The PDK used here is ASAP7 with modified .lib files: the timing, capacitance and power values were changed, while the .lef, .gds and wire RC files are unchanged. All results below are for the modified .lib, and differ from what the original PDK gives.

$ cat src/rtl/sram_ctrl_pkg.sv
// sram_ctrl_pkg: shared state encodings and default timing for the SRAM access sequencer
package sram_ctrl_pkg;
    typedef logic [2:0] state_t;
    localparam state_t IDLE    = 3'd0;
    localparam state_t SETUP   = 3'd1;
    localparam state_t WRITE   = 3'd2;
    localparam state_t READ    = 3'd3;
    localparam state_t RELEASE = 3'd4;
    localparam state_t RESP    = 3'd5;
    localparam int DEF_WR_CYC = 2;
    localparam int DEF_RD_CYC = 1;
endpackage

$ cat src/rtl/row_decoder.sv
// row_decoder: binary word address to one-hot row select, all zero when disabled
module row_decoder #(
    parameter int ADDR_W = 2
) (
    input  logic [ADDR_W-1:0]      addr_i,
    input  logic                   en_i,
    output logic [(2**ADDR_W)-1:0] sel_o
);
    localparam int WORDS = 2**ADDR_W;
    // Shift a single one into the addressed row position
    always_comb sel_o = en_i ? (WORDS'(1) << addr_i) : '0;
endmodule

$ cat src/rtl/sram_access_ctrl.sv
// sram_access_ctrl: sequences row select, rw strobe and data so bitcells never see a spurious write
module sram_access_ctrl
    import sram_ctrl_pkg::*;
#(
    parameter int ADDR_W = 2,
    parameter int DATA_W = 4,
    parameter int WR_CYC = DEF_WR_CYC,
    parameter int RD_CYC = DEF_RD_CYC
) (
    input  logic                   clk,
    input  logic                   rst,
    input  logic                   req_valid,
    output logic                   req_ready,
    input  logic                   req_we,
    input  logic [ADDR_W-1:0]      req_addr,
    input  logic [DATA_W-1:0]      req_wdata,
    output logic                   rsp_valid,
    input  logic                   rsp_ready,
    output logic [DATA_W-1:0]      rsp_rdata,
    output logic                   wr_done,
    output logic [(2**ADDR_W)-1:0] arr_sel,
    output logic                   arr_rw,
    output logic [DATA_W-1:0]      arr_din,
    input  logic [DATA_W-1:0]      arr_dout
);
    localparam int WORDS = 2**ADDR_W;
    localparam int MAX_CYC = WR_CYC > RD_CYC ? WR_CYC : RD_CYC;
    localparam int CNT_W = $clog2(MAX_CYC + 1);
    state_t state_q, state_d;
    logic [CNT_W-1:0] cnt_q, cnt_d;
    logic we_q, we_d;
    logic [ADDR_W-1:0] addr_q, addr_d;
    logic req_ready_q, req_ready_d, rsp_valid_q, rsp_valid_d, wr_done_q, wr_done_d;
    logic [DATA_W-1:0] rsp_rdata_q, rsp_rdata_d;
    logic [WORDS-1:0] arr_sel_q, arr_sel_d;
    logic arr_rw_q, arr_rw_d;
    logic [DATA_W-1:0] arr_din_q, arr_din_d;
    // Row select is derived from the next state so it is registered alongside rw/din
    row_decoder #(.ADDR_W(ADDR_W)) u_dec (
        .addr_i(addr_q),
        .en_i  (state_d == WRITE || state_d == READ),
        .sel_o (arr_sel_d)
    );
    // Next-state logic; rw/din only move on edges where no row is selected
    always_comb begin
        state_d     = state_q;
        cnt_d       = cnt_q;
        we_d        = we_q;
        addr_d      = addr_q;
        req_ready_d = req_ready_q;
        rsp_valid_d = rsp_valid_q;
        rsp_rdata_d = rsp_rdata_q;
        wr_done_d   = 1'b0;
        arr_rw_d    = arr_rw_q;
        arr_din_d   = arr_din_q;
        case (state_q)
            IDLE: if (req_valid && req_ready_q) begin
                state_d     = SETUP;
                req_ready_d = 1'b0;
                we_d        = req_we;
                addr_d      = req_addr;
                arr_rw_d    = req_we;
                arr_din_d   = req_we ? req_wdata : '0;
            end
            SETUP: begin
                state_d = we_q ? WRITE : READ;
                cnt_d   = '0;
            end
            WRITE: begin
                state_d = (cnt_q == CNT_W'(WR_CYC - 1)) ? RELEASE : WRITE;
                cnt_d   = cnt_q + 1'b1;
            end
            READ: if (cnt_q == CNT_W'(RD_CYC - 1)) begin
                state_d     = RELEASE;
                rsp_rdata_d = arr_dout;
            end else begin
                cnt_d = cnt_q + 1'b1;
            end
            RELEASE: begin
                state_d     = we_q ? IDLE : RESP;
                arr_rw_d    = 1'b0;
                arr_din_d   = '0;
                wr_done_d   = we_q;
                req_ready_d = we_q;
                rsp_valid_d = !we_q;
            end
            RESP: if (rsp_ready) begin
                state_d     = IDLE;
                rsp_valid_d = 1'b0;
                req_ready_d = 1'b1;
            end
            default: state_d = IDLE;
        endcase
    end
    // State and registered outputs; reset drops every row select on the same edge
    always_ff @(posedge clk) begin
        if (rst) begin
            state_q     <= IDLE;
            cnt_q       <= '0;
            we_q        <= 1'b0;
            addr_q      <= '0;
            req_ready_q <= 1'b1;
            rsp_valid_q <= 1'b0;
            rsp_rdata_q <= '0;
            wr_done_q   <= 1'b0;
            arr_sel_q   <= '0;
            arr_rw_q    <= 1'b0;
            arr_din_q   <= '0;
        end else begin
            state_q     <= state_d;
            cnt_q       <= cnt_d;
            we_q        <= we_d;
            addr_q      <= addr_d;
            req_ready_q <= req_ready_d;
            rsp_valid_q <= rsp_valid_d;
            rsp_rdata_q <= rsp_rdata_d;
            wr_done_q   <= wr_done_d;
            arr_sel_q   <= arr_sel_d;
            arr_rw_q    <= arr_rw_d;
            arr_din_q   <= arr_din_d;
        end
    end
    assign req_ready = req_ready_q;
    assign rsp_valid = rsp_valid_q;
    assign rsp_rdata = rsp_rdata_q;
    assign wr_done   = wr_done_q;
    assign arr_sel   = arr_sel_q;
    assign arr_rw    = arr_rw_q;
    assign arr_din   = arr_din_q;
endmodule

$ cat config.mk
export PLATFORM = asap7
export DESIGN_NAME = sram_access_ctrl
export DESIGN_NICKNAME = d
export VERILOG_FILES = /design/src/rtl/sram_ctrl_pkg.sv /design/src/rtl/row_decoder.sv /design/src/rtl/sram_access_ctrl.sv
export SDC_FILE = /design/constraint.sdc
export NUM_CORES = 1
export LEC_CHECK = 0
export BUFFER_PORTS_ARGS = -buffer_cell BUFx2_ASAP7_75t_R
export CAP_MARGIN = 20
export CORE_MARGIN = 1
export CORE_UTILIZATION = 45
export CORNER = WC
export CTS_BUF_LIST = BUFx16f_ASAP7_75t_R
export CTS_CLUSTER_SIZE = 16
export DETAILED_ROUTE_END_ITERATION = 16
export PLACE_DENSITY = 0.7
export REMOVE_ABC_BUFFERS = 1
export SLEW_MARGIN = 15
export SYNTH_ARGS = -nofsm -noshare
export SYNTH_HDL_FRONTEND = slang
export SYNTH_SLANG_ARGS = --single-unit
export WC_NLDM_LIB_FILES = /design/modified/asap7sc7p5t_AO_RVT_SS_nldm_211120.lib /design/modified/asap7sc7p5t_INVBUF_RVT_SS_nldm_220122.lib /design/modified/asap7sc7p5t_OA_RVT_SS_nldm_211120.lib /design/modified/asap7sc7p5t_SIMPLE_RVT_SS_nldm_211120.lib /design/modified/asap7sc7p5t_SEQ_RVT_SS_nldm_220123.lib
$ cat constraint.sdc
# times in ps, capacitances in fF
create_clock -name clk -period 310 [get_ports clk]
set_input_delay 31 -clock clk [delete_from_list [all_inputs] [get_ports clk]]
set_output_delay 31 -clock clk [all_outputs]
set_load 10 [all_outputs]
$ cat asap7_excerpts/config.mk
# From asap7/config.mk (excerpt)
# The design's config.mk overrides what is set with ?=.
export DONT_USE_CELLS          = *x1p*_ASAP7* *xp*_ASAP7*
export DONT_USE_CELLS          += SDF* ICG*
export IO_PLACER_H             ?= M4
export IO_PLACER_V             ?= M5
export PLACE_DENSITY ?= 0.60
export MIN_ROUTING_LAYER       ?= M2
export MIN_CLK_ROUTING_LAYER   ?= M4
export MAX_ROUTING_LAYER       ?= M7
$ cat asap7_excerpts/tech.lef
# From asap7/lef/asap7_tech_1x_201209.lef (excerpt)
LAYER M2
  TYPE ROUTING ;
  DIRECTION HORIZONTAL ;
  WIDTH 0.018 ;
  PITCH 0.045 0.036 ;
END M2
LAYER M3
  TYPE ROUTING ;
  DIRECTION VERTICAL ;
  PITCH 0.036 ;
  WIDTH 0.018 ;
END M3
LAYER M4
  TYPE ROUTING ;
  DIRECTION HORIZONTAL ;
  PITCH 0.048 ;
  WIDTH 0.024 ;
END M4
LAYER M5
  TYPE ROUTING ;
  DIRECTION VERTICAL ;
  PITCH 0.048 ;
  WIDTH 0.024 ;
END M5
LAYER M6
  TYPE ROUTING ;
  DIRECTION HORIZONTAL ;
  PITCH 0.064 ;
  WIDTH 0.032 ;
END M6
LAYER M7
  TYPE ROUTING ;
  DIRECTION VERTICAL ;
  PITCH 0.064 ;
  WIDTH 0.032 ;
  TYPE ROUTING ;
  DIRECTION VERTICAL ;
END M7
# From asap7/lef/asap7sc7p5t_28_R_1x_220121a.lef (excerpt)
SITE asap7sc7p5t
  CLASS CORE ;
  SIZE 0.054 BY 0.270 ;
END asap7sc7p5t
$ cat asap7_excerpts/setRC.tcl
# From asap7/setRC.tcl (excerpt)
# Resistance in kohm and capacitance in fF, per um of wire. Final timing uses extracted values instead.
set_layer_rc -layer M2 -resistance 4.62311E-02 -capacitance 1.84542E-01
set_layer_rc -layer M3 -resistance 3.63251E-02 -capacitance 1.53955E-01
set_layer_rc -layer M4 -resistance 2.03083E-02 -capacitance 1.89434E-01
set_layer_rc -layer M5 -resistance 1.93005E-02 -capacitance 1.71593E-01
set_layer_rc -layer M6 -resistance 1.18619E-02 -capacitance 1.76146E-01
set_layer_rc -layer M7 -resistance 1.25311E-02 -capacitance 1.47030E-01
set_wire_rc -signal -resistance 3.23151E-02 -capacitance 1.73323E-01
set_wire_rc -clock -resistance 5.13971E-02 -capacitance 1.44549E-01
$ cat asap7_excerpts/modified/cells.lib
/* modified .lib: these are not the original PDK's values */
/* An excerpt, not the whole library; the values are the modified ones that the flow read. It holds,
   for a selection of cell families, the type with the most total area after synthesis (run 1). It
   also covers part of the worst setup path after synthesis (run 1). Delay tables are given for some
   arcs of that path, cut to the rows and columns near its slews and loads. The other tables are
   samples, cut to their first index points. Units and nominal conditions, the same in each file,
   are given once. Other cells, attributes and tables are omitted. */
/* /design/modified/asap7sc7p5t_AO_RVT_SS_nldm_211120.lib (modified) */
library (asap7sc7p5t_AO_RVT_SS_nldm_211120) {
  delay_model : table_lookup;
  capacitive_load_unit (1,ff);
  leakage_power_unit : "1pW";
  time_unit : "1ps";
  voltage_unit : "1V";
  input_threshold_pct_fall : 50;
  input_threshold_pct_rise : 50;
  nom_voltage : 0.63;
  output_threshold_pct_fall : 50;
  output_threshold_pct_rise : 50;
  slew_lower_threshold_pct_fall : 10;
  slew_lower_threshold_pct_rise : 10;
  slew_upper_threshold_pct_fall : 90;
  slew_upper_threshold_pct_rise : 90;
  lu_table_template (delay_template_7x7_x1) {
    variable_1 : input_net_transition;
    variable_2 : total_output_net_capacitance;
  }
  cell (AOI21x1_ASAP7_75t_R) {
    area : 0.11664;
    leakage_power () {
      value : 1121.44;
    }
    pin (Y) {
      direction : output;
      function : "(!A1 * !B) + (!A2 * !B)";
      max_capacitance : 23.04;
      timing () {
        related_pin : "A1";
        timing_sense : negative_unate;
        timing_type : combinational;
        cell_rise (delay_template_7x7_x1) {
          index_1 ("5, 10");
          index_2 ("0.36, 0.72");
          values ( \
            "10.1174, 12.1823", \
            "11.1161, 13.196" \
          );
        }
      }
    }
    pin (A1) {
      direction : input;
      capacitance : 0.916211;
    }
    pin (A2) {
      direction : input;
      capacitance : 0.787963;
    }
    pin (B) {
      direction : input;
      capacitance : 0.949051;
    }
  }
}
/* /design/modified/asap7sc7p5t_INVBUF_RVT_SS_nldm_220122.lib (modified) */
library (asap7sc7p5t_INVBUF_RVT_SS_nldm_211120) {
  lu_table_template (delay_template_7x7_x1) {
    variable_1 : input_net_transition;
    variable_2 : total_output_net_capacitance;
  }
  power_lut_template (power_template_7x7_x1) {
    variable_1 : input_transition_time;
    variable_2 : total_output_net_capacitance;
  }
  cell (BUFx12f_ASAP7_75t_R) {
    area : 0.26244;
    leakage_power () {
      value : 5431.39;
    }
    pin (Y) {
      direction : output;
      function : "A";
      max_capacitance : 368.64;
      timing () {
        related_pin : "A";
        timing_sense : positive_unate;
        timing_type : combinational;
        cell_rise (delay_template_7x7_x1) {
          index_1 ("5, 10, 20");
          index_2 ("5.76, 11.52");
          values ( \
            "14.0151, 16.6533", \
            "15.29, 17.9289", \
            "17.7271, 20.3489" \
          );
        }
      }
    }
    pin (A) {
      direction : input;
      capacitance : 2.30634;
    }
  }
  cell (INVx1_ASAP7_75t_R) {
    area : 0.04374;
    leakage_power () {
      value : 685.943;
    }
    pin (Y) {
      direction : output;
      function : "!A";
      max_capacitance : 46.08;
      timing () {
        related_pin : "A";
        timing_sense : negative_unate;
        timing_type : combinational;
        cell_rise (delay_template_7x7_x1) {
          index_1 ("20, 40, 80");
          index_2 ("2.88, 5.76, 11.52, 23.04");
          values ( \
            "17.8825, 29.0991, 51.5363, 96.4508", \
            "22.5125, 33.7615, 56.1306, 100.881", \
            "30.4536, 43.0285, 65.467, 110.076" \
          );
        }
      }
      internal_power () {
        related_pin : "A";
        rise_power (power_template_7x7_x1) {
          index_1 ("5, 10, 20");
          index_2 ("0.72, 1.44");
          values ( \
            "0.0498568, 0.0506264", \
            "0.0484316, 0.0495286", \
            "0.0467985, 0.047557" \
          );
        }
      }
    }
    pin (A) {
      direction : input;
      capacitance : 0.486163;
    }
  }
}
/* /design/modified/asap7sc7p5t_OA_RVT_SS_nldm_211120.lib (modified) */
library (asap7sc7p5t_OA_RVT_SS_nldm_211120) {
  lu_table_template (delay_template_7x7_x1) {
    variable_1 : input_net_transition;
    variable_2 : total_output_net_capacitance;
  }
  power_lut_template (power_template_7x7_x1) {
    variable_1 : input_transition_time;
    variable_2 : total_output_net_capacitance;
  }
  cell (OA21x2_ASAP7_75t_R) {
    area : 0.10206;
    leakage_power () {
      value : 1123.06;
    }
    pin (Y) {
      direction : output;
      function : "(A1 * B) + (A2 * B)";
      max_capacitance : 92.16;
      timing () {
        related_pin : "A2";
        timing_sense : positive_unate;
        timing_type : combinational;
        cell_rise (delay_template_7x7_x1) {
          index_1 ("5, 10, 20, 40");
          index_2 ("1.44, 2.88");
          values ( \
            "16.5675, 19.8012", \
            "17.4372, 20.6879", \
            "19.2777, 22.4953", \
            "22.8168, 26.0206" \
          );
        }
      }
      internal_power () {
        related_pin : "B";
        when : "(!A1 * A2)";
        rise_power (power_template_7x7_x1) {
          index_1 ("5, 10, 20");
          index_2 ("1.44, 2.88, 5.76");
          values ( \
            "0.100487, 0.104902, 0.109015", \
            "0.0990814, 0.10334, 0.107524", \
            "0.0967068, 0.100563, 0.104741" \
          );
        }
      }
    }
    pin (A1) {
      direction : input;
      capacitance : 0.548915;
    }
    pin (A2) {
      direction : input;
      capacitance : 0.580929;
    }
    pin (B) {
      direction : input;
      capacitance : 0.568821;
    }
  }
}
/* /design/modified/asap7sc7p5t_SIMPLE_RVT_SS_nldm_211120.lib (modified) */
library (asap7sc7p5t_SIMPLE_RVT_SS_nldm_211120) {
  lu_table_template (delay_template_7x7_x1) {
    variable_1 : input_net_transition;
    variable_2 : total_output_net_capacitance;
  }
  cell (AND2x2_ASAP7_75t_R) {
    area : 0.08748;
    pin (Y) {
      direction : output;
      function : "(A * B)";
      max_capacitance : 92.16;
      timing () {
        related_pin : "A";
        timing_sense : positive_unate;
        timing_type : combinational;
        cell_rise (delay_template_7x7_x1) {
          index_1 ("80, 160");
          index_2 ("1.44, 2.88, 5.76");
          values ( \
            "27.3148, 30.8788, 37.0908", \
            "33.8267, 37.5534, 43.9068" \
          );
        }
      }
    }
    pin (A) {
      direction : input;
      capacitance : 0.474346;
    }
    pin (B) {
      direction : input;
      capacitance : 0.519811;
    }
  }
  cell (AND4x1_ASAP7_75t_R) {
    area : 0.10206;
    leakage_power () {
      value : 1175.89;
    }
    pin (Y) {
      direction : output;
      function : "(A * B * C * D)";
      max_capacitance : 46.08;
    }
    pin (A) {
      direction : input;
      capacitance : 0.586245;
    }
    pin (B) {
      direction : input;
      capacitance : 0.541597;
    }
    pin (C) {
      direction : input;
      capacitance : 0.537748;
    }
    pin (D) {
      direction : input;
      capacitance : 0.55807;
    }
  }
  cell (AND5x1_ASAP7_75t_R) {
    area : 0.11664;
    pin (Y) {
      direction : output;
      function : "(A * B * C * D * E)";
      max_capacitance : 368.64;
      timing () {
        related_pin : "E";
        timing_sense : positive_unate;
        timing_type : combinational;
        cell_rise (delay_template_7x7_x1) {
          index_1 ("10, 20");
          index_2 ("5.76, 11.52, 23.04");
          values ( \
            "56.6664, 79.7038, 124.797", \
            "57.8648, 80.9134, 126.005" \
          );
        }
      }
    }
    pin (A) {
      direction : input;
      capacitance : 0.509885;
    }
    pin (B) {
      direction : input;
      capacitance : 0.459071;
    }
    pin (C) {
      direction : input;
      capacitance : 0.457668;
    }
    pin (D) {
      direction : input;
      capacitance : 0.457362;
    }
    pin (E) {
      direction : input;
      capacitance : 0.497664;
    }
  }
  cell (NAND2x1_ASAP7_75t_R) {
    area : 0.08748;
    leakage_power () {
      value : 642.537;
    }
    pin (Y) {
      direction : output;
      function : "(!A) + (!B)";
      max_capacitance : 46.08;
      timing () {
        related_pin : "A";
        timing_sense : negative_unate;
        timing_type : combinational;
        cell_rise (delay_template_7x7_x1) {
          index_1 ("5, 10");
          index_2 ("0.72, 1.44");
          values ( \
            "10.4164, 13.7193", \
            "11.5605, 14.8918" \
          );
        }
      }
    }
    pin (A) {
      direction : input;
      capacitance : 1.01739;
    }
    pin (B) {
      direction : input;
      capacitance : 1.01689;
    }
  }
  cell (NOR3x1_ASAP7_75t_R) {
    area : 0.16038;
    leakage_power () {
      value : 1351.23;
    }
    pin (Y) {
      direction : output;
      function : "(!A * !B * !C)";
      max_capacitance : 46.08;
      timing () {
        related_pin : "A";
        timing_sense : negative_unate;
        timing_type : combinational;
        cell_rise (delay_template_7x7_x1) {
          index_1 ("5, 10");
          index_2 ("0.72, 1.44, 2.88");
          values ( \
            "9.44948, 12.7239, 19.0911", \
            "10.1742, 13.4841, 19.8857" \
          );
        }
      }
    }
    pin (A) {
      direction : input;
      capacitance : 1.07589;
    }
    pin (B) {
      direction : input;
      capacitance : 1.04291;
    }
    pin (C) {
      direction : input;
      capacitance : 1.00366;
    }
  }
  cell (OR4x1_ASAP7_75t_R) {
    area : 0.10206;
    leakage_power () {
      value : 671.418;
    }
    pin (Y) {
      direction : output;
      function : "(A) + (B) + (C) + (D)";
      max_capacitance : 46.08;
      timing () {
        related_pin : "A";
        timing_sense : positive_unate;
        timing_type : combinational;
        cell_rise (delay_template_7x7_x1) {
          index_1 ("5, 10");
          index_2 ("0.72, 1.44, 2.88");
          values ( \
            "10.4399, 13.0827, 18.1456", \
            "11.4548, 14.0981, 19.1886" \
          );
        }
      }
    }
    pin (A) {
      direction : input;
      capacitance : 0.703565;
    }
    pin (B) {
      direction : input;
      capacitance : 0.647548;
    }
    pin (C) {
      direction : input;
      capacitance : 0.642433;
    }
    pin (D) {
      direction : input;
      capacitance : 0.666681;
    }
  }
  cell (XOR2x1_ASAP7_75t_R) {
    area : 0.17496;
    leakage_power () {
      value : 1546.02;
    }
    pin (Y) {
      direction : output;
      function : "(A * !B) + (!A * B)";
      max_capacitance : 46.08;
      timing () {
        related_pin : "A";
        timing_sense : positive_unate;
        timing_type : combinational;
        when : "!B";
        cell_rise (delay_template_7x7_x1) {
          index_1 ("5, 10");
          index_2 ("0.72, 1.44");
          values ( \
            "22.5427, 27.111", \
            "24.1762, 28.7424" \
          );
        }
      }
    }
    pin (A) {
      direction : input;
      capacitance : 1.35128;
    }
    pin (B) {
      direction : input;
      capacitance : 1.35866;
    }
  }
}
/* /design/modified/asap7sc7p5t_SEQ_RVT_SS_nldm_220123.lib (modified) */
library (asap7sc7p5t_SEQ_RVT_SS_nldm_220123) {
  lu_table_template (delay_template_7x7) {
    variable_1 : input_net_transition;
    variable_2 : total_output_net_capacitance;
  }
  power_lut_template (passive_power_template_7x1) {
    variable_1 : input_transition_time;
  }
  cell (DFFHQNx1_ASAP7_75t_R) {
    area : 0.2916;
    leakage_power () {
      value : 2392.66;
    }
    pin (QN) {
      direction : output;
      function : "IQN";
      max_capacitance : 46.08;
      timing () {
        related_pin : "CLK";
        timing_sense : non_unate;
        timing_type : rising_edge;
        cell_fall (delay_template_7x7) {
          index_1 ("5, 10");
          index_2 ("2.88, 5.76");
          values ( \
            "69.5536, 84.2141", \
            "70.9563, 85.6209" \
          );
        }
      }
    }
    pin (CLK) {
      direction : input;
      capacitance : 0.473436;
      internal_power () {
        when : "(!D * !QN)";
        fall_power (passive_power_template_7x1) {
          index_1 ("5, 10, 20");
          values ( \
            "0.261755, 0.260535, 0.258159" \
          );
        }
      }
    }
    pin (D) {
      direction : input;
      capacitance : 0.55621;
    }
    ff (IQN,IQNN) {
      clocked_on : "CLK";
      next_state : "!D";
    }
  }
}
# results with the modified .lib
* The excerpt's cells in the synthesized netlist (run 1)
Cells by type:
- DFFHQNx1 | number 24, total area 6.998 sq um
- OA21x2 | number 17, total area 1.735 sq um
- INVx1 | number 26, total area 1.137 sq um
- NAND2x1 | number 11, total area 0.962 sq um
- AND4x1 | number 6, total area 0.612 sq um
- AND5x1 | number 4, total area 0.467 sq um
- AOI21x1 | number 4, total area 0.467 sq um
- AND2x2 | number 4, total area 0.350 sq um
- BUFx12f | number 1, total area 0.262 sq um
- OR4x1 | number 2, total area 0.204 sq um
- XOR2x1 | number 1, total area 0.175 sq um
- NOR3x1 | number 1, total area 0.160 sq um
- other types (12) | number 26, total area 2.756 sq um
- total | number 127, total area 16.286 sq um

* Worst setup path after synthesis (run 1), arc by arc
No wires, ideal clock.
Start of the path: kind flip-flop to flip-flop, clock arrival at the launching flip-flop 0.0 ps
Arcs:
- DFFHQNx1 | timing arc CLK -> QN, edges rise -> fall, slew at the input 0.0 ps, fanout 5, output load 3.28 fF, arc delay 70.2 ps
- INVx1 | timing arc A -> Y, edges fall -> rise, slew at the input 45.2 ps, fanout 2, output load 10.47 fF, arc delay 53.3 ps
- AND2x2 | timing arc A -> Y, edges rise -> rise, slew at the input 93.1 ps, fanout 5, output load 2.55 fF, arc delay 31.1 ps
- AND5x1 | timing arc E -> Y, edges rise -> rise, slew at the input 17.1 ps, fanout 1, output load 0.58 fF, arc delay 36.8 ps
- OA21x2 | timing arc A2 -> Y, edges rise -> rise, slew at the input 14.4 ps, fanout 1, output load 0.56 fF, arc delay 16.3 ps
End of the path: arrival 207.6 ps, required time 289.4 ps, path slack 81.8 ps

# results with the modified .lib
==> out/summary.md, run 1 <==
* leading register cell type out of synthesis: DFFHQNx1_ASAP7_75t_R
* clock buffer depth: 2
* most common library cells after synthesis: INVx1_ASAP7_75t_R, DFFHQNx1_ASAP7_75t_R, OA21x2_ASAP7_75t_R, NAND2x1_ASAP7_75t_R, OA211x2_ASAP7_75t_R
* residual DRC count: 0
* count of nets left with antenna violations after detail routing: 0
* Die Area: 64.24 µm²
* Final HPWL DP: 228.6 µm
* maximum clock frequency: 4514 MHz
* total of max-cap violations: 0
* final-report setup violation count: 0
* unrepaired setup endpoints after global routing: no
* number of inserted diodes: 0
* Chip Width: 8.015 µm
* pin count of the biggest net entering global routing: 17
* sort of element at the start of the critical path: flop
* Layout Area Growth over Synthesis: 24.71%
* Max IR drop VDD: 4.261 mV
* total leakage power: 167.4 nW
* Cell Pwr Density: 14,000 nW/µm²
* clock buffers created by TritonCTS: 3
* Arr. time, crit path: 241 ps
* clock slew at reported path FFs: 11 ps
* kind of end point of the critical path: flop
* Root Buffer Master: BUFx16f_ASAP7_75t_R
* M4 wire length: 20 µm
* fraction of post-synthesis cell area in the top cell type by area: 42.97%
* Initial Util: 48.36%
* gate count after technology mapping: 127
* DR pass1 iterations: 2
* routed vias/inst: 5.910
* placeable core region: 33.68 µm²
* leading cell type by number of instances after synthesis: INVx1_ASAP7_75t_R
* Synth Area per Inst: 0.1282 µm²
* number of top-level design ports: 31
* critical path fanouts, max: 10
* total chip power: 0.0002844 W
* Net count, final: 175
* Synth Warn #: 1
* Filler cells: 197
* final core utilization: 60.30%
* CTS Hold Bufs: 0
* total clock sinks: 24
* floorplan die height: 8.015 µm
* outcome: finished clean
* Max H-tree Level: 1
* top cell type by total area after synthesis: DFFHQNx1_ASAP7_75t_R
* number of pins with negative max-slew slack in the final report: 0
* Hold Path Class: input port to flop
* placer's final routability congestion estimate: 0.5058
* share of the clock period used by the worst path: 71.46%
* overall via count from detail_route: 1,188
* Skew-Pair Late Insertion Delay: 34 ps
* overflow left after global routing: 0
* routed length on M3: 127 µm
* number of buffers inserted to repair setup after CTS: 0
* final period demand of the worst path: 221.5 ps
* WL/cell: 1.433 µm
* leading post-synthesis cells by cell area: DFFHQNx1_ASAP7_75t_R, OA21x2_ASAP7_75t_R, INVx1_ASAP7_75t_R
* Fin. Hold Viols: 0
* fraction of synthesis flops using an asynchronous set or reset pin: 0%
* total wire length after detailed routing: 288 µm
* drt initial violations: 33
* global router's overall resource usage: 5.853%
* setup skew after layout: 1.904 ps
* portion of the post-synthesis area used by sequential elements: 42.97%
* Placed Area: 19.29 µm²
* sequential cell area: 6.998 µm²
* post-synth design cell area: 16.29 µm²
* Worst Tran Pin Value: 97.84 ps
* M2 Routed Length: 124 µm
* Setup TNS: 0 ps
* Crit Path Category: flop to flop
* post-route cell area: 20.31 µm²
* total area of multi-input combinational cells: 7.596 µm²
* global-route wire length before repair: 486 µm
* normalized max-slew margin: 69.42%
* Site Rows: 21
* count of unique library cells instantiated by Yosys: 24
* post-cts resize count: 0
* required time worst endpoint: 329 ps
* number of register bits inferred by synthesis: 24
* number of global-route vias before repair: 1,175
* input/output buffers: 30
* highest metal layer with signal wires: M5
* proportion of layout cells with a drive suffix above 1: 43.40%
* clock tree from TritonCTS: built
state kept, by name (all words and copies together), names as in the netlist:
register	flops
arr_din	4
wr_done	1
we_q	1
cnt_q	2
rsp_rdata	4
arr_sel	4
arr_rw	1
req_ready	1
state_q	3
addr_q	2
rsp_valid	1
path summary, 6_finish.rpt:
kind              start         to  slack (ps)  cells past startpoint
max          state_q[1]  addr_q[1]          88                      4
min                 rst   cnt_q[1]          10                      2
max reg2reg  state_q[1]  addr_q[1]          88                      4
min reg2reg   rsp_valid  rsp_valid          59                      1
worst max-delay path, stage by stage, from the launching register on:
cell and delay [ps]:
DFFHQNx1_ASAP7_75t_R 89, NAND2x2_ASAP7_75t_R 31, OR4x1_ASAP7_75t_R 50, NAND2x1_ASAP7_75t_R 15, OA211x2_ASAP7_75t_R 22
cell families after synthesis:
logic type      share of synthesized area (%)
xor+xnor                                1.074
simple gates                            21.75
buf+inv                                 10.38
flops                                   42.97
compound gates                          23.81
per-layer routing:
metal | vias to the layer above | global-route usage, %
M7 | - | 0
M6 | 0 | 0
M5 | 0 | 3.160
M4 | 18 | 2.011
M3 | 49 | 11.01
M2 | 628 | 12.66
M1 | 493 | -
power breakdown:
group	internal (W)	total (W)	switching, W
registers	0.0000605	0.0000783	0.0000177
logic	0.0000420	0.000130	0.0000882
clock network	0.0000493	0.0000759	0.0000266
total	0.000152	0.000284	0.000132
placed cells by master (no fill, tap or decap), drive strengths merged, types with 3 or more instances in the layout:
cell	synthesis	final
AND2	4	4
AND4	6	6
AND5	4	4
AO21	6	6
AOI21	4	4
BUF	4	35
DFFHQN	24	24
INV	26	27
NAND2	12	12
OA21	17	17
OA211	7	7
OR4	3	3
stage by stage:
stage / cells / setup slack [ps] / hold WS, ps
4_1_cts: 201 / 90.02 / 9.832
3_5_place_dp: 197 / 87.04 / 46.39
2_1_floorplan: 123 / 70.55 / 24.66
5_1_grt: 201 / 82.10 / 10.79
6_report: 201 / 88.48 / 9.636
3_3_place_gp: 197 / 92.15 / 46.64
area by class of cell:
cell class              instances  area share [%]
inverters                      26           5.599
clock buffers                   3           4.738
clock inverters                 1          0.2872
flip-flops and latches         24           34.46
multi-input cells              73           37.40
repair buffers                 32           11.49
well taps                      42           6.030
Power figures use the tool's default switching activity.
==> inputs of run 2 (changes only) <==
Settings changed: PLACE_DENSITY 0.7 to 0.73.
Clock period 310 ps to 190 ps, I/O delays scaled along.
# results with the modified .lib
==> run 2 against run 1 <==
- sequential share of layout area decreased by 2.5 points
- die area is the same
- flip-flop and latch count unchanged
- the flow now finishes with violations (negative hold slack, negative setup slack)
- cell count is 8.0% higher
- critical path depth increased by 1
- non-clock buffer count is 17 higher
- wire length rose by 7.3%
- register-to-register slack worse by 95 ps
- clock power grew 61%
- clock-buffer cell count did not move
==> out/summary.md, run 2 (synthesis results as in run 1) <==
* outcome: finished with violations
* failing checks: negative hold slack, negative setup slack
* placer's final routability congestion estimate: 0.4816
* CP Launch Point: state_q[0]
* overflow left after global routing: 0
* origin of the critical flop-to-flop path: state_q[0]
* highest-utilization routing layer at the global route stage: M2
* total clock sinks: 24
* M4 track demand over resource in global routing: 2.388%
* Site Rows: 21
* Hold Path Class: input port to flop
* Arr. time, crit path: 225 ps
* Net count, final: 192
* floorplan die height: 8.015 µm
* Max H-tree Level: 1
* total leakage power: 183.5 nW
* residual DRC count: 0
* Root Buffer Master: BUFx16f_ASAP7_75t_R
* Cell Pwr Density: 23,790 nW/µm²
* Skew-Pair Late Insertion Delay: 34 ps
* Layout Area Growth over Synthesis: 34.65%
* pin count of the biggest net entering global routing: 16
* sort of element at the start of the critical path: flop
* Initial Util: 48.36%
* routed vias/inst: 5.940
* final core utilization: 65.11%
* setup skew after layout: 2.292 ps
* maximum clock frequency: 5088 MHz
* largest delay contributor family on the critical path: flip-flops
* number of pins with negative max-slew slack in the final report: 0
* kind of end point of the critical path: flop
* CTS Hold Bufs: 0
* input/output buffers: 30
* proportion of layout cells with a drive suffix above 1: 49.71%
* total wire length after detailed routing: 309 µm
* Max IR drop VDD: 8.557 mV
* DR pass1 iterations: 2
* cell-by-cell trace of the critical path: BUFx6f -> NAND2x2 -> OR4x1 -> BUFx3 -> OA211x2
* part of the total power dissipated in combinational logic: 54.8%
* Chip Width: 8.015 µm
* Fin. Hold Viols: 1
* count of nets left with antenna violations after detail routing: 0
* clock slew at reported path FFs: 12 ps
* clock network power share: 23.3%
* net load switching power: 0.0002316 W
* share of the clock period used by the worst path: 103.4%
* unrepaired setup endpoints after global routing: yes
* slowest cell on the critical path: DFFHQNx1_ASAP7_75t_R
* Hold Worst Slack: -0.06653 ps
* number of inserted diodes: 0
* commonest cells after routing, fill and taps aside: BUFx2_ASAP7_75t_R, INVx1_ASAP7_75t_R, DFFHQNx1_ASAP7_75t_R
* relative contribution of sequential cells to total power: 21.9%
* global router's overall resource usage: 6.206%
* Crit Path Category: flop to flop
* number of global-route vias before repair: 1,215
* overall via count from detail_route: 1,289
* total chip power: 0.0005216 W
* Filler cells: 169
* final-report setup violation count: 13
* Setup TNS: -45.81 ps
* Worst Tran Pin Value: 55.18 ps
* Internal Pwr Total: 0.0002898 W
* total of max-cap violations: 0
* drt initial violations: 10
* GR M3 Demand/Resource: 12.52%
* critical path fanouts, max: 8
* combined buffer and inverter count along the critical path: 2
* switching power share of the total: 44.40%
* source of the worst hold timing path: rst
* global-route wire length before repair: 527 µm
* clock buffers created by TritonCTS: 3
* Die Area: 64.24 µm²
* number of top-level design ports: 31
* clock tree from TritonCTS: built
* Crit path largest cell delay: 60 ps
* placeable core region: 33.68 µm²
* WL/cell: 1.424 µm
* M2 global-route usage: 12.99%
* worst setup slack after placement: -7.585 ps
* clock buffer depth: 2
* leading cell type in the layout, fill and taps excluded: BUFx2_ASAP7_75t_R
* required time worst endpoint: 218 ps
* setup slack of the critical path after layout: -6.550 ps
* final period demand of the worst path: 196.5 ps
* Final HPWL DP: 235.2 µm
* normalized max-slew margin: 82.76%
run 2: cell types whose count changed in the layout (fill, tap and decap cells not counted), sizes merged:
cell  before  now
INV       27   26
BUF       35   52
run 2: layer usage:
| metal | wire length, µm | up-vias |
|---|---|---|
| M7 | 0 | - |
| M6 | 0 | 0 |
| M5 | 11 | 0 |
| M4 | 27 | 17 |
| M3 | 151 | 69 |
| M2 | 117 | 679 |
| M1 | - | 524 |
run 2: metrics by stage:
| stage | cells | area [µm²] |
|---|---|---|
| after floorplan | 123 | 15.73 |
| final | 217 | 21.93 |
| after global placement | 210 | 20.34 |
| after detailed placement | 210 | 20.34 |
| after global routing | 217 | 21.93 |
| after CTS | 217 | 21.71 |
run 2: power groups by stage:
stage | clock network [W] | logic [W] | registers, W
6_report | 0.000122 | 0.000286 | 0.000114
5_1_grt | 0.000127 | 0.000299 | 0.000115
4_1_cts | 0.000122 | 0.000276 | 0.000114
3_5_place_dp | 0 | 0.000258 | 0.000115
3_3_place_gp | 0 | 0.000254 | 0.000115
2_1_floorplan | 0 | 0.000167 | 0.000135
run 2: worst register-to-register path, stage delays in order (launching register included):
cell and delay (ps):
DFFHQNx1_ASAP7_75t_R 60, BUFx6f_ASAP7_75t_R 24, NAND2x2_ASAP7_75t_R 13, OR4x1_ASAP7_75t_R 43
BUFx3_ASAP7_75t_R 24, OA211x2_ASAP7_75t_R 26
run 2: final timing paths:
kind / endpoint / slack, ps / depth (start not counted)
min: cnt_q[1] / -0.07 / 2
max: addr_q[1] / -7 / 5
max reg2reg: addr_q[1] / -7 / 5
min reg2reg: rsp_valid / 58 / 1
run 2: what timing repair did:
item | in CTS | in global routing
gates cloned | 0 | 0
setup endpoints to repair | 5 | 17
setup buffers | 4 | 0
pin swaps | 4 | 8
resized for setup | 4 | 4
run 2: layout make-up:
class	count	area, µm²	share of cell area (%)
timing repair buffer	49	3.864	17.62
inverter	26	1.137	5.186
tap	42	1.225	5.585
clock buffer	3	0.9623	4.388
multi-input combinational	73	7.742	35.31
sequential	24	6.998	31.91
